<file path="config.mk">
export PLATFORM = ihp-sg13g2
export DESIGN_NAME = branch_predictor
export DESIGN_NICKNAME = d
export VERILOG_FILES = /design/src/rtl/branch_predictor_pkg.sv /design/src/rtl/branch_predictor_sat_counter.sv /design/src/rtl/branch_predictor.sv
export SDC_FILE = /design/constraint.sdc
export NUM_CORES = 2
export LEC_CHECK = 0
export BUFFER_PORTS_ARGS = -buffer_cell sg13g2_buf_4
export CAP_MARGIN = 10
export CELL_PAD_IN_SITES_DETAIL_PLACEMENT = 1
export CELL_PAD_IN_SITES_GLOBAL_PLACEMENT = 1
export CORE_MARGIN = 22
export CORE_UTILIZATION = 25
export CTS_BUF_LIST = sg13g2_buf_16
export CTS_CLUSTER_DIAMETER = 120
export CTS_CLUSTER_SIZE = 7
export DETAILED_ROUTE_END_ITERATION = 12
export PLACE_DENSITY = 0.53
export REMOVE_ABC_BUFFERS = 1
export SLEW_MARGIN = 15
export SYNTH_ARGS = -nofsm -noshare
export SYNTH_HDL_FRONTEND = slang
export SYNTH_HIERARCHICAL = 1
export SYNTH_SLANG_ARGS = --single-unit
</file>
<file path="constraint.sdc">
create_clock -name CLK -period 2.4 [get_ports CLK]
set_input_delay 0.36 -clock CLK [delete_from_list [all_inputs] [get_ports CLK]]
set_output_delay 0.36 -clock CLK [all_outputs]
set_load 0.02 [all_outputs]
</file>
<file path="src/rtl/branch_predictor_pkg.sv">
// branch_predictor_pkg: shared BTB entry type, sizing and counter helpers
package branch_predictor_pkg;

    localparam int TAG_MAX_W = 30;
    localparam int CTR_MAX_W = 8;

    typedef struct packed {
        logic                 valid;
        logic [TAG_MAX_W-1:0] tag;
        logic [31:0]          target;
        logic [CTR_MAX_W-1:0] ctr;
    } btb_entry_t;

    function automatic int calc_idx_w(input int entries);
        return $clog2(entries);
    endfunction

    function automatic int weak_taken(input int ctr_w);
        return 1 << (ctr_w - 1);
    endfunction

endpackage

</file>
<file path="src/rtl/branch_predictor_sat_counter.sv">
// sat_counter: saturating up/down direction counter with synchronous load
module sat_counter #(
    parameter int CTR_W = 2
) (
    input  logic             CLK,
    input  logic             RST,
    input  logic             load,
    input  logic [CTR_W-1:0] load_val,
    input  logic             inc,
    input  logic             dec,
    output logic [CTR_W-1:0] cnt
);

    logic [CTR_W-1:0] cnt_d, cnt_q;

    // load wins; otherwise step, holding at all-ones or zero
    always_comb begin
        cnt_d = load ? load_val :
                (inc && ~&cnt_q) ? cnt_q + 1'b1 :
                (dec && |cnt_q) ? cnt_q - 1'b1 : cnt_q;
    end

    // counter state
    always_ff @(posedge CLK) begin
        cnt_q <= RST ? '0 : cnt_d;
    end

    assign cnt = cnt_q;

endmodule

</file>
<file path="src/rtl/branch_predictor.sv">
// branch_predictor: direct-mapped BTB with saturating counters; stats via BRANCH_PREDICTOR_STATS_EN
module branch_predictor
    import branch_predictor_pkg::*;
#(
    parameter int ENTRIES = 16,
    parameter int CTR_W   = 2
) (
    input  logic        CLK,
    input  logic        RST,
    input  logic [31:0] pc,
    input  logic        lookup_en,
    output logic        pred_taken,
    output logic [31:0] pred_target,
    input  logic        upd_valid,
    input  logic [31:0] upd_pc,
    input  logic        upd_taken,
    input  logic [31:0] upd_target,
    input  logic        upd_pred_taken,
    input  logic [31:0] upd_pred_target,
    output logic        mispredict,
    output logic [31:0] correct_pc,
    input  logic        flush_all,
    output logic [31:0] stat_lookups,
    output logic [31:0] stat_hits,
    output logic [31:0] stat_mispredicts
);

    localparam int IDX_W = calc_idx_w(ENTRIES);
    localparam int TAG_W = 30 - IDX_W;
    localparam logic [CTR_W-1:0] WEAK = CTR_W'(weak_taken(CTR_W));

    logic [ENTRIES-1:0] valid_d, valid_q;
    logic [TAG_W-1:0]   tag_d [ENTRIES];
    logic [TAG_W-1:0]   tag_q [ENTRIES];
    logic [31:0]        target_d [ENTRIES];
    logic [31:0]        target_q [ENTRIES];
    logic [CTR_W-1:0]   ctr [ENTRIES];
    btb_entry_t         tbl [ENTRIES];
    btb_entry_t         ent;
    logic [IDX_W-1:0]   idx, uidx;
    logic [TAG_W-1:0]   tag, utag;
    logic               hit, uhit, upd_go;

    assign idx  = pc[IDX_W+1:2];
    assign tag  = pc[31:IDX_W+2];
    assign uidx = upd_pc[IDX_W+1:2];
    assign utag = upd_pc[31:IDX_W+2];

    assign ent         = tbl[idx];
    assign hit         = ent.valid && ent.tag == TAG_MAX_W'(tag);
    assign pred_taken  = hit && ent.ctr >= CTR_MAX_W'(WEAK);
    assign pred_target = pred_taken ? ent.target : pc + 32'd4;

    assign mispredict = upd_valid && (upd_taken != upd_pred_taken || (upd_taken && upd_target != upd_pred_target));
    assign correct_pc = upd_taken ? upd_target : upd_pc + 32'd4;

    // a flush in the same cycle discards the update
    assign uhit   = valid_q[uidx] && tag_q[uidx] == utag;
    assign upd_go = upd_valid && !flush_all;

    for (genvar g = 0; g < ENTRIES; g++) begin : g_ent
        logic sel;
        assign sel = upd_go && uidx == IDX_W'(g);
        sat_counter #(.CTR_W(CTR_W)) u_ctr (
            .CLK      (CLK),
            .RST      (RST),
            .load     (sel && !uhit && upd_taken),
            .load_val (WEAK),
            .inc      (sel && uhit && upd_taken),
            .dec      (sel && uhit && !upd_taken),
            .cnt      (ctr[g])
        );
        assign tbl[g] = '{valid: valid_q[g], tag: TAG_MAX_W'(tag_q[g]), target: target_q[g], ctr: CTR_MAX_W'(ctr[g])};
    end

    // flush clears valids; any taken resolution (re)writes tag and target, allocating on a miss
    always_comb begin
        valid_d  = flush_all ? '0 : valid_q;
        tag_d    = tag_q;
        target_d = target_q;
        if (upd_go && upd_taken) begin
            valid_d[uidx]  = 1'b1;
            tag_d[uidx]    = utag;
            target_d[uidx] = upd_target;
        end
    end

    // table state
    always_ff @(posedge CLK) begin
        if (RST) begin
            valid_q  <= '0;
            tag_q    <= '{default: '0};
            target_q <= '{default: '0};
        end else begin
            valid_q  <= valid_d;
            tag_q    <= tag_d;
            target_q <= target_d;
        end
    end

`ifdef BRANCH_PREDICTOR_STATS_EN
    logic [31:0] lookups_d, lookups_q, hits_d, hits_q, misp_d, misp_q;

    // saturating event counters, untouched by flush
    always_comb begin
        lookups_d = lookups_q + 32'(lookup_en && ~&lookups_q);
        hits_d    = hits_q + 32'(lookup_en && hit && ~&hits_q);
        misp_d    = misp_q + 32'(mispredict && ~&misp_q);
    end

    // statistics state
    always_ff @(posedge CLK) begin
        lookups_q <= RST ? '0 : lookups_d;
        hits_q    <= RST ? '0 : hits_d;
        misp_q    <= RST ? '0 : misp_d;
    end

    assign stat_lookups     = lookups_q;
    assign stat_hits        = hits_q;
    assign stat_mispredicts = misp_q;
`else
    logic stats_unused;
    assign stats_unused     = lookup_en;
    assign stat_lookups     = '0;
    assign stat_hits        = '0;
    assign stat_mispredicts = '0;
`endif

endmodule

</file>
<file path="ihp-sg13g2_excerpts/config.mk">
# From ihp-sg13g2/config.mk (excerpt)
# A value set with ?= is a default, which the design's own settings replace.
export DONT_USE_CELLS += \
sg13g2_lgcp_1 \
sg13g2_sighold \
sg13g2_slgcp_1 \
sg13g2_dfrbp_2
export IO_PLACER_V ?= Metal2
export IO_PLACER_H ?= Metal3
export CORE_MARGIN ?= 17.5
export PLACE_DENSITY ?= 0.65
export MIN_ROUTING_LAYER    ?= Metal2
export MAX_ROUTING_LAYER    ?= Metal5
</file>
<file path="ihp-sg13g2_excerpts/tech.lef">
# From ihp-sg13g2/lef/sg13g2_tech.lef (excerpt)
LAYER Metal1
  TYPE ROUTING ;
  DIRECTION HORIZONTAL ;
  PITCH 0.42 ;
  WIDTH 0.16 ;
END Metal1
LAYER Metal2
  TYPE ROUTING ;
  DIRECTION VERTICAL ;
  PITCH 0.48 ;
  WIDTH 0.20 ;
END Metal2
LAYER Metal3
  TYPE ROUTING ;
  DIRECTION HORIZONTAL ;
  PITCH 0.42 ;
  WIDTH 0.20 ;
END Metal3
LAYER Metal4
  TYPE ROUTING ;
  DIRECTION VERTICAL ;
  PITCH 0.48 ;
  WIDTH 0.20 ;
END Metal4
LAYER Metal5
  TYPE ROUTING ;
  DIRECTION HORIZONTAL ;
  PITCH 0.42 ;
  WIDTH 0.20 ;
END Metal5
# From ihp-sg13g2/lef/sg13g2_stdcell.lef (excerpt)
SITE CoreSite
  CLASS CORE ;
  SIZE 0.48 BY 3.78 ;
END CoreSite
</file>
<file path="ihp-sg13g2_excerpts/setRC.tcl">
# From ihp-sg13g2/setRC.tcl (excerpt)
# Resistance in kohm and capacitance in pF, per um of wire. Final timing uses extracted values instead.
set_layer_rc -layer Metal2 -resistance 2.53519E-03 -capacitance 1.69121E-04
set_layer_rc -layer Metal3 -resistance 1.54329E-03 -capacitance 1.82832E-04
set_layer_rc -layer Metal4 -resistance 6.31424E-04 -capacitance 1.66454E-04
set_layer_rc -layer Metal5 -resistance 6.84051E-04 -capacitance 8.57431E-05
set_wire_rc -signal -resistance 2.07259E-03 -capacitance 1.73072E-04
set_wire_rc -clock -resistance 2.48603E-03 -capacitance 1.44812E-04
</file>
<file path="ihp-sg13g2_excerpts/cells.lib">
/* An excerpt, not the whole library; the values are those that the flow read. Cells: for some kinds
   of gate, the type with the most total area after synthesis. It also covers part of the worst
   setup path after layout. Some of that path's arcs have their delay table, with only the index
   points near the path's slews and loads. Where several tables fit an arc's edges, the slowest sets
   its delay; tables that set no delay on this path are left out. The other tables are samples, cut
   to their first index points. Everything else is left out. */
/* ihp-sg13g2/lib/sg13g2_stdcell_typ_1p20V_25C.lib */
library (sg13g2_stdcell_typ_1p20V_25C) {
  delay_model : table_lookup;
  capacitive_load_unit (1,pf);
  leakage_power_unit : "1pW";
  time_unit : "1ns";
  voltage_unit : "1V";
  input_threshold_pct_fall : 50;
  input_threshold_pct_rise : 50;
  nom_temperature : 25;
  nom_voltage : 1.2;
  output_threshold_pct_fall : 50;
  output_threshold_pct_rise : 50;
  slew_lower_threshold_pct_fall : 20;
  slew_lower_threshold_pct_rise : 20;
  slew_upper_threshold_pct_fall : 80;
  slew_upper_threshold_pct_rise : 80;
  operating_conditions (sg13g2_stdcell_typ_1p20V_25C) {
    process : 1;
    temperature : 25;
    voltage : 1.2;
  }
  power_lut_template (POWER_7x7ds1) {
    variable_1 : input_transition_time;
    variable_2 : total_output_net_capacitance;
  }
  lu_table_template (TIMING_DELAY_7x7ds1) {
    variable_1 : input_net_transition;
    variable_2 : total_output_net_capacitance;
  }
  power_lut_template (passive_POWER_7x1ds1) {
    variable_1 : input_transition_time;
  }
  cell (sg13g2_a21oi_1) {
    area : 9.072;
    cell_leakage_power : 114.477;
    pin (Y) {
      direction : "output";
      function : "!((A1*A2)+B1)";
    }
    pin (A1) {
      direction : "input";
      capacitance : 0.00301392;
    }
    pin (A2) {
      direction : "input";
      capacitance : 0.00304949;
    }
    pin (B1) {
      direction : "input";
      capacitance : 0.00287829;
    }
  }
  cell (sg13g2_a22oi_1) {
    area : 10.8486;
    pin (Y) {
      direction : "output";
      function : "!((A1*A2)+(B1*B2))";
      timing () {
        related_pin : "B2";
        timing_sense : negative_unate;
        timing_type : combinational;
        when : "(A1 * !A2)";
        cell_fall (TIMING_DELAY_7x7ds1) {
          index_1 ("0.0966, 0.174, 0.3294");
          index_2 ("0.001, 0.0234");
          values ( \
            "0.0598503, 0.170419", \
            "0.0741788, 0.206527", \
            "0.0935818, 0.263053" \
          );
        }
      }
    }
    pin (A1) {
      direction : "input";
      capacitance : 0.00310361;
    }
    pin (A2) {
      direction : "input";
      capacitance : 0.00309569;
    }
    pin (B1) {
      direction : "input";
      capacitance : 0.00303787;
    }
    pin (B2) {
      direction : "input";
      capacitance : 0.00301539;
    }
  }
  cell (sg13g2_buf_8) {
    area : 23.5872;
    pin (X) {
      direction : "output";
      function : "A";
      timing () {
        related_pin : "A";
        timing_sense : positive_unate;
        timing_type : combinational;
        cell_rise (TIMING_DELAY_7x7ds1) {
          index_1 ("0.0186, 0.0966");
          index_2 ("0.001, 0.1872");
          values ( \
            "0.0558704, 0.128711", \
            "0.0936785, 0.167695" \
          );
        }
      }
    }
    pin (A) {
      direction : "input";
      capacitance : 0.00856578;
    }
  }
  cell (sg13g2_dfrbpq_1) {
    area : 48.9888;
    cell_leakage_power : 510.516;
    pin (Q) {
      direction : "output";
      function : "IQ";
    }
    pin (CLK) {
      direction : "input";
      capacitance : 0.00276968;
      internal_power () {
        rise_power (passive_POWER_7x1ds1) {
          index_1 ("0.0186, 0.0966");
          values ( \
            "0.0110468, 0.0106605" \
          );
        }
      }
    }
    pin (D) {
      direction : "input";
      capacitance : 0.00141962;
    }
    pin (RESET_B) {
      direction : "input";
      capacitance : 0.00508666;
    }
    ff (IQ,IQN) {
      clear : "RESET_B'";
      clocked_on : "CLK";
      next_state : "D";
    }
  }
  cell (sg13g2_mux4_1) {
    area : 38.1024;
    cell_leakage_power : 464.975;
    pin (X) {
      direction : "output";
      function : "(A0*(!S0*!S1))+(A1*(S0*!S1))+(A2*(!S0*S1))+(A3*(S0*S1))";
      timing () {
        related_pin : "A0";
        timing_sense : positive_unate;
        timing_type : combinational;
        cell_rise (TIMING_DELAY_7x7ds1) {
          index_1 ("0.0186, 0.0966, 0.174");
          index_2 ("0.001, 0.0234, 0.039");
          values ( \
            "0.137493, 0.217175, 0.262142", \
            "0.170446, 0.250263, 0.295247", \
            "0.198003, 0.278768, 0.323773" \
          );
        }
      }
      internal_power () {
        related_pin : "S1";
        rise_power (POWER_7x7ds1) {
          index_1 ("0.0186, 0.0966, 0.174");
          index_2 ("0.001, 0.0234");
          values ( \
            "0.00743647, 0.00773567", \
            "0.00772987, 0.00809227", \
            "0.00800182, 0.00827592" \
          );
        }
      }
    }
    pin (A0) {
      direction : "input";
      capacitance : 0.0027824;
    }
    pin (A1) {
      direction : "input";
      capacitance : 0.00275974;
    }
    pin (A2) {
      direction : "input";
      capacitance : 0.00278105;
    }
    pin (A3) {
      direction : "input";
      capacitance : 0.00284281;
    }
    pin (S0) {
      direction : "input";
      capacitance : 0.00824878;
    }
    pin (S1) {
      direction : "input";
      capacitance : 0.00501805;
    }
  }
  cell (sg13g2_nand2_1) {
    area : 7.2576;
    cell_leakage_power : 81.2456;
    pin (Y) {
      direction : "output";
      function : "!(A*B)";
    }
    pin (A) {
      direction : "input";
      capacitance : 0.00288593;
    }
    pin (B) {
      direction : "input";
      capacitance : 0.00297812;
    }
  }
  cell (sg13g2_nand4_1) {
    area : 10.8864;
    pin (Y) {
      direction : "output";
      function : "!(A*B*C*D)";
      timing () {
        related_pin : "A";
        timing_sense : negative_unate;
        timing_type : combinational;
        cell_fall (TIMING_DELAY_7x7ds1) {
          index_1 ("0.0186, 0.0966, 0.174, 0.3294");
          index_2 ("0.001, 0.0234");
          values ( \
            "0.0571422, 0.23621", \
            "0.0832838, 0.269501", \
            "0.101703, 0.302745", \
            "0.128065, 0.362824" \
          );
        }
      }
    }
    pin (A) {
      direction : "input";
      capacitance : 0.00287103;
    }
    pin (B) {
      direction : "input";
      capacitance : 0.00301034;
    }
    pin (C) {
      direction : "input";
      capacitance : 0.00302907;
    }
    pin (D) {
      direction : "input";
      capacitance : 0.00299934;
    }
  }
  cell (sg13g2_o21ai_1) {
    area : 9.072;
    pin (Y) {
      direction : "output";
      function : "!((A1+A2)*B1)";
      timing () {
        related_pin : "A1";
        timing_sense : negative_unate;
        timing_type : combinational;
        cell_fall (TIMING_DELAY_7x7ds1) {
          index_1 ("0.0186, 0.0966, 0.174");
          index_2 ("0.001, 0.0234, 0.039");
          values ( \
            "0.0463427, 0.141384, 0.206096", \
            "0.0732122, 0.176555, 0.241735", \
            "0.089886, 0.206298, 0.274053" \
          );
        }
      }
    }
    pin (A1) {
      direction : "input";
      capacitance : 0.00337155;
    }
    pin (A2) {
      direction : "input";
      capacitance : 0.0033406;
    }
    pin (B1) {
      direction : "input";
      capacitance : 0.00320963;
    }
  }
}
</file>
Word level (Yosys, flattened, before mapping):

Index checks and enable logic that the tools add are counted.

* multiplexer cells: 68
* $lt $le $gt $ge: 6
* equal/unequal tests: 19
* bitwise operators: 3
* add/sub/neg operators: 34
* reductions and logical operators: 238

Operators with widths (count)
* 512-bit bitwise mux: 1
* 416-bit bitwise mux: 1
* 71-bit binary-select mux with 4-bit select: 1
* 71-bit 2-to-1 mux: 2
* 1-bit logical AND: 137
* 32-bit demux with 4-bit select: 1
* 26-bit binary-select mux with 4-bit select: 1
* 26-bit demux with 4-bit select: 1
* 2-bit 2-to-1 mux: 48
* 32-bit 2-to-1 mux: 3
* 26-bit 2-to-1 mux: 3
* 32-bit by 3-bit adder with 32-bit output (second input constant): 2
* 2-bit OR reduction: 32
* 3-bit nonzero test: 16
* 2-bit by 1-bit adder with 2-bit output (second input constant): 16
* 4-bit == test (second input constant): 8
* 16-bit 2-to-1 mux: 2
* 32-bit inequality test: 1
* 2-bit AND reduction: 16
* 2-bit nonzero test: 16
* 2-bit by 1-bit subtractor with 2-bit output (second input constant): 16
* 30-bit by 26-bit == test with 1-bit output: 1
* 26-bit == test: 1
* 1-bit logical NOT: 19
* other kinds (16): 23

* logic and storage cells: 433
* input bits: 135
* output and inout bits: 162
* register bits after elaboration: 976

Longest topological paths before layout:

* depth in word-level cells: 12
* depth in mapped cells: 17
* depth with buffers taken out: 10

Cells and area by module:

The synthesis kept the hierarchy.

By module, submodules not included
* branch_predictor: instances 1, seq. area each 46245.4 um2, area an instance 97473.0 um2, cells each 5567
* sat_counter: instances 16, seq. area each 98.0 um2, area an instance 232.2 um2, cells each 18

Worst setup path after synthesis:

Ideal clock, no wire load.

* path kind: input to register
* start: in upd_pc[2]
* end: reg g_ent[15].u_ctr.cnt_q[1]
* arrival time: 2.201 ns
* buffers on the path: 7
* stages: 17
* library setup time: 0.127 ns
* slack: 0.072 ns
* required time: 2.273 ns
* cell sequence: buf_2 -> buf_8 -> buf_4 -> mux4_1 -> mux4_1 -> xnor2_1 -> nand4_1 -> nor3_1 -> buf_4 -> nand2_1 -> buf_2 -> buf_4 -> buf_4 -> nor2_1 -> nand2b_1 -> a21oi_1 -> o21ai_1

* word-level cells in the longest chain between the ends: 11
* elaborated cells on any way between the ends: 21
* those cells by class: 2 x eq/ne; 7 x mux; 1 x bitwise; 11 x reduce/logical

RTL lines
* start, declared: RTL line branch_predictor.sv:15 `input logic [31:0] upd_pc,`
* 4-bit NOT with 5-bit output (not written as such): RTL line branch_predictor.sv:58 `assign uhit = valid_q[uidx] && tag_q[uidx] == utag;`
* 26-bit binary-select mux with 4-bit select: RTL line branch_predictor.sv:58
* 26-bit 2-to-1 mux (not written as such) (2 in series): RTL line branch_predictor.sv:58
* 26-bit == test: RTL line branch_predictor.sv:58
* 1-bit logical AND: RTL line branch_predictor.sv:58
* 1-bit logical AND: RTL line branch_predictor.sv:69, branch_predictor.sv:70
* 1-bit logical AND: RTL line branch_predictor.sv:69 `.inc (sel && uhit && upd_taken),`
* 1-bit logical AND: RTL line branch_predictor_sat_counter.sv:19 `(inc && ~&cnt_q) ? cnt_q + 1'b1 :`
* 2-bit 2-to-1 mux: RTL line branch_predictor_sat_counter.sv:19
* 2-bit 2-to-1 mux: RTL line branch_predictor_sat_counter.sv:18 `cnt_d = load ? load_val :`
* end signal, assigned: RTL line branch_predictor_sat_counter.sv:25 `cnt_q <= RST ? '0 : cnt_d;`
* end, declared: RTL line branch_predictor_sat_counter.sv:14 `logic [CTR_W-1:0] cnt_d, cnt_q;`

Parallel ways exist; a longest one is shown, timed or not. The select of a mux whose other input is x is not followed.
A chain may end at the register's enable or synchronous reset.

Final worst setup path:

* start: in pc[3]
* end: out pred_target[27]

* word-level cells in the longest chain between the ends: 8
* elaborated cells on any way between the ends: 10
* those cells by class: 1 x add/sub; 1 x order compare; 1 x eq/ne; 4 x mux; 1 x bitwise; 2 x reduce/logical

RTL lines
* start, declared: RTL line branch_predictor.sv:10 `input logic [31:0] pc,`
* branches (longest 7 deep; another with 8-bit by 2-bit >= comparator with 1-bit output)
* 32-bit 2-to-1 mux (*): RTL line branch_predictor.sv:52 `assign pred_target = pred_taken ? ent.target : pc + 32'd4;`
* end, declared: RTL line branch_predictor.sv:13 `output logic [31:0] pred_target,`

Mark *: on every way between the ends. The select of a mux whose other input is x is not followed.

Use of the excerpt's cells after synthesis:

Cells by type
* dfrbpq_1: count 976, area 47813.1 um2
* mux4_1: count 389, area 14821.8 um2
* nand2_1: count 1975, area 14333.8 um2
* a21oi_1: count 988, area 8963.1 um2
* o21ai_1: count 100, area 907.2 um2
* buf_8: count 27, area 636.9 um2
* nand4_1: count 35, area 381.0 um2
* a22oi_1: count 6, area 65.1 um2
* other types (27): count 1359, area 13266.9 um2
* total: count 5855, area 101188.9 um2

Slew, load and delay along the final worst setup path:

Loads are pin plus wire capacitance. Wire resistance can move a delay away from a plain table lookup.

* path kind: input to output
* input arrival: 0.3600 ns

Arcs
* buf_16: arc A->X, transitions fall->fall, wire delay to the input 0.0004 ns, input slew 0.0008 ns, load 0.1472 pF, arc delay 0.0721 ns
* buf_16: arc A->X, transitions fall->fall, wire delay to the input 0.0120 ns, input slew 0.0494 ns, load 0.0306 pF, arc delay 0.0830 ns
* buf_16: arc A->X, transitions fall->fall, wire delay to the input 0.0003 ns, input slew 0.0226 ns, load 0.1014 pF, arc delay 0.0810 ns
* buf_16: arc A->X, transitions fall->fall, wire delay to the input 0.0044 ns, input slew 0.0350 ns, load 0.0240 pF, arc delay 0.0750 ns
* buf_16: arc A->X, transitions fall->fall, wire delay to the input 0.0002 ns, input slew 0.0210 ns, load 0.0499 pF, arc delay 0.0729 ns
* mux2_1: arc S->X, transitions fall->rise, wire delay to the input 0.0004 ns, input slew 0.0248 ns, load 0.0058 pF, arc delay 0.1331 ns
* mux4_1: arc A0->X, transitions rise->rise, wire delay to the input 0.0001 ns, input slew 0.0432 ns, load 0.0230 pF, arc delay 0.2259 ns
* o21ai_1: arc A1->Y, transitions rise->fall, wire delay to the input 0.0006 ns, input slew 0.1098 ns, load 0.0078 pF, arc delay 0.1082 ns
* a221oi_1: arc C1->Y, transitions fall->rise, wire delay to the input 0.0001 ns, input slew 0.0727 ns, load 0.0086 pF, arc delay 0.1383 ns
* a22oi_1: arc B2->Y, transitions rise->fall, wire delay to the input 0.0001 ns, input slew 0.1713 ns, load 0.0150 pF, arc delay 0.1557 ns
* nor4_2: arc A->Y, transitions fall->rise, wire delay to the input 0.0002 ns, input slew 0.1312 ns, load 0.0100 pF, arc delay 0.1987 ns
* nand4_1: arc A->Y, transitions rise->fall, wire delay to the input 0.0002 ns, input slew 0.1524 ns, load 0.0035 pF, arc delay 0.1185 ns
* buf_2: arc A->X, transitions fall->fall, wire delay to the input 0.0000 ns, input slew 0.0951 ns, load 0.0220 pF, arc delay 0.1252 ns
* buf_2: arc A->X, transitions fall->fall, wire delay to the input 0.0002 ns, input slew 0.0470 ns, load 0.0096 pF, arc delay 0.0858 ns
* buf_8: arc A->X, transitions fall->fall, wire delay to the input 0.0001 ns, input slew 0.0281 ns, load 0.0799 pF, arc delay 0.0916 ns
* buf_1: arc A->X, transitions fall->fall, wire delay to the input 0.0071 ns, input slew 0.0476 ns, load 0.0062 pF, arc delay 0.0778 ns
* mux2_1: arc S->X, transitions fall->rise, wire delay to the input 0.0000 ns, input slew 0.0292 ns, load 0.0178 pF, arc delay 0.1718 ns
* buf_8: arc A->X, transitions rise->rise, wire delay to the input 0.0004 ns, input slew 0.0893 ns, load 0.0237 pF, arc delay 0.0990 ns

* arrival time: 2.5012 ns
* required time: 2.0400 ns
* slack: -0.4612 ns

==> flow_summary.json <==
{
  "status": "finished, violations left",
  "failed_checks": "fanout limit, setup timing",
  "finalClockSkew_ns": 0.0297,
  "fmax_mhz": 350,
  "numCtsBuffers": 189,
  "insertion_delay_ns": 0.46,
  "stdcell_count": 8087,
  "grt_pass1_wl_mm": 506,
  "min_period_ns": 2.86,
  "slowest_stage": "mux4_1",
  "p_leak_uw": 17.0,
  "most-common-layout-cells": "nand2_1, tiehi, a21oi_1, dfrbpq_1, buf_1",
  "area_delta_synth_final_pct": 32.5,
  "drive_gt1_share_pct": 14.1,
  "antenna_left": 0,
  "synth_top_area_share_pct": 47.3,
  "setup_ws_ns": -0.461,
  "drt_wl_total_mm": 372,
  "die-width_um": 680,
  "required_ns": 2.04,
  "min_path_type": "primary input to flip-flop",
  "io_buffer_count": 199,
  "path_class": "primary input to output port",
  "layout_commonest_cell": "nand2_1",
  "drcViolationCount": 0,
  "placed_area_um2": 122000,
  "max_cap_violations": 0,
  "grt_pass1_vias": 52100,
  "cpMostUsedCell": "buf_16",
  "grt_max_degree": 17,
  "cts_tree": "built",
  "setup.worst_path.start_class": "primary input",
  "io_pins": 297,
  "syn_inst": 5855,
  "clk_pin_slew_worst_paths_ns": 0.02,
  "synthFlopType": "dfrbpq_1",
  "die_h_um": 680,
  "cts.htree.levels": 5,
  "worst_hold_slack_ns": 0.138,
  "ys_ff_latch": 976,
  "slew-limit-headroom_pct": 76.9,
  "hold_viol_final": 0,
  "rows": 168,
  "report.final.slew_viol_count": 0,
  "overflow": 0,
  "viasPerCell": 6.13,
  "start_util_pct": 25.1,
  "crit_family": "buffers and inverters",
  "power_density_nw_per_um2": 325,
  "antenna_found_initial": 9,
  "final_nets": 8208,
  "wl_per_cell_um": 46.0,
  "worstPathArrival_ns": 2.50,
  "drv_fanout": 1,
  "synth.distinct_cells": 35,
  "synth_top_cell_by_area": "dfrbpq_1",
  "die_area_um2": 463000,
  "yosys_warnings": 19,
  "crit_chain": "buf_16 -> buf_16 -> buf_16 -> buf_16 -> buf_16 -> mux2_1 -> mux4_1 -> o21ai_1 -> a221oi_1 -> a22oi_1 -> nor4_2 -> nand4_1 -> buf_2 -> buf_2 -> buf_8 -> buf_1 -> mux2_1 -> buf_8",
  "worstPathMaxFanout": 8,
  "well_tap_count": 0,
  "stdcell_area_um2": 134000,
  "root_buffer": "buf_16",
  "syn_area_um2": 101000,
  "critPathCaptureType": "output port",
  "vias": 49600,
  "vdd_drop_max_v": 0.0258,
  "max_stage_delay_ns": 0.23,
  "yosysSeqAreaShare_pct": 47.3,
  "fillers": 28300,
  "hpwlAfterDp_mm": 295,
  "ys_top_cells_by_area": "dfrbpq_1, mux4_1, nand2_1",
  "worst_pin_slew_ns": 0.579,
  "drtPass1Iterations": 5,
  "grt_use_total_pct": 10.1,
  "synth.avg_cell_area_um2": 17.3,
  "rsz0062_at_grt": "true",
  "finalSetupViolCount": 75,
  "dp_cells": 7819,
  "cts_max_path_buffers": 4,
  "cts.sinks": 976,
  "finalCritPeriodShare_pct": 119,
  "drt_iter0_drc": 2715,
  "core_um2": 404000,
  "gp_congestion": 0.509,
  "critPathBufInv": 10
}
what timing repair did:
action / 4_1_cts / 5_1_grt
pin swaps: 36 / 71
setup buffers: 45 / 26
gates resized for setup: 164 / 125
endpoints found under the hold margin: 15 / 0
endpoints found under the setup margin: 88 / 81
hold buffers: 10 / 0
worst paths after layout:
kind             startpoint                     to  slack (ns)  cells after the start
max                   pc[3]        pred_target[27]       -0.46                     18
min          upd_target[25]          target_q[121]        0.14                      3
max reg2reg      tag_q[251]  g_ent[9].u_ctr/cnt[0]       -0.02                     16
min reg2reg     target_q[7]            target_q[7]        0.29                      2
flip-flops by register name, summed over array words and instances (netlist names):
name and cells:
target_q 512, tag_q 416, g_ent.u_ctr/cnt 32, valid_q 16
routing by layer:
layer / track usage [%] / vias up / wire length [µm]
Metal5: 0.0188 / - / 400
Metal2: 23.3 / 24300 / 187000
Metal4: 0.282 / 14 / 9370
Metal3: 17.4 / 915 / 176000
Metal1: - / 24400 / -
metrics by stage:
| step | TNS (ns) | power, µW | utilization [%] | setup slack [ns] |
|---|---|---|---|---|
| after floorplan | -57.81 | 23500 | - | -1.34 |
| after global placement | -69.93 | 25400 | 30.3 | -0.872 |
| after detailed placement | -75.53 | 25400 | 30.3 | -0.866 |
| after CTS | -19.19 | 43600 | 33.0 | -0.580 |
| after global routing | -25.24 | 44500 | 33.2 | -0.643 |
| final | -16.64 | 43600 | 33.2 | -0.461 |
final cells by class:
cell class / instances / area (µm²) / share of cell area, %
antenna: 1 / 5.44 / 0.00406
clock buffer: 201 / 9120 / 6.80
timing repair buffer: 1670 / 21600 / 16.1
inverter: 47 / 263 / 0.196
multi-input combinational: 4085 / 47200 / 35.2
clock inverter: 3 / 18.1 / 0.0135
sequential: 976 / 47900 / 35.7
tie: 1104 / 8010 / 5.98
cells in the mapped netlist, types with 45 or more instances:
cell and instances:
xnor2_1 100, nand2_1 1975, buf_1 541, nor2_1 67, dfrbpq_1 976, mux2_1 108
nand2b_1 64, mux4_1 389, xor2_1 51, buf_2 127, a21oi_1 988, o21ai_1 100
inv_1 45
worst min-delay path, stage by stage:
cell and delay (ns):
buf_4 0.08, nand2_1 0.04, a21oi_1 0.05
cell families after synthesis:
family,share of synthesized area (%)
xor gates and xnor gates,2.17
other,0.129
AOI/OAI and AO/OA,10.1
DFF,47.3
and+or+nand+nor,17.4
buffers and inverters,6.39
muxes,16.6
where the power goes:
part           internal [µW]  total [µW]  switching, µW
Combinational           1500        3230           1720
Clock                  12200       18300           6050
Sequential             22100       22200           27.5
Power figures use the tool's default switching activity.
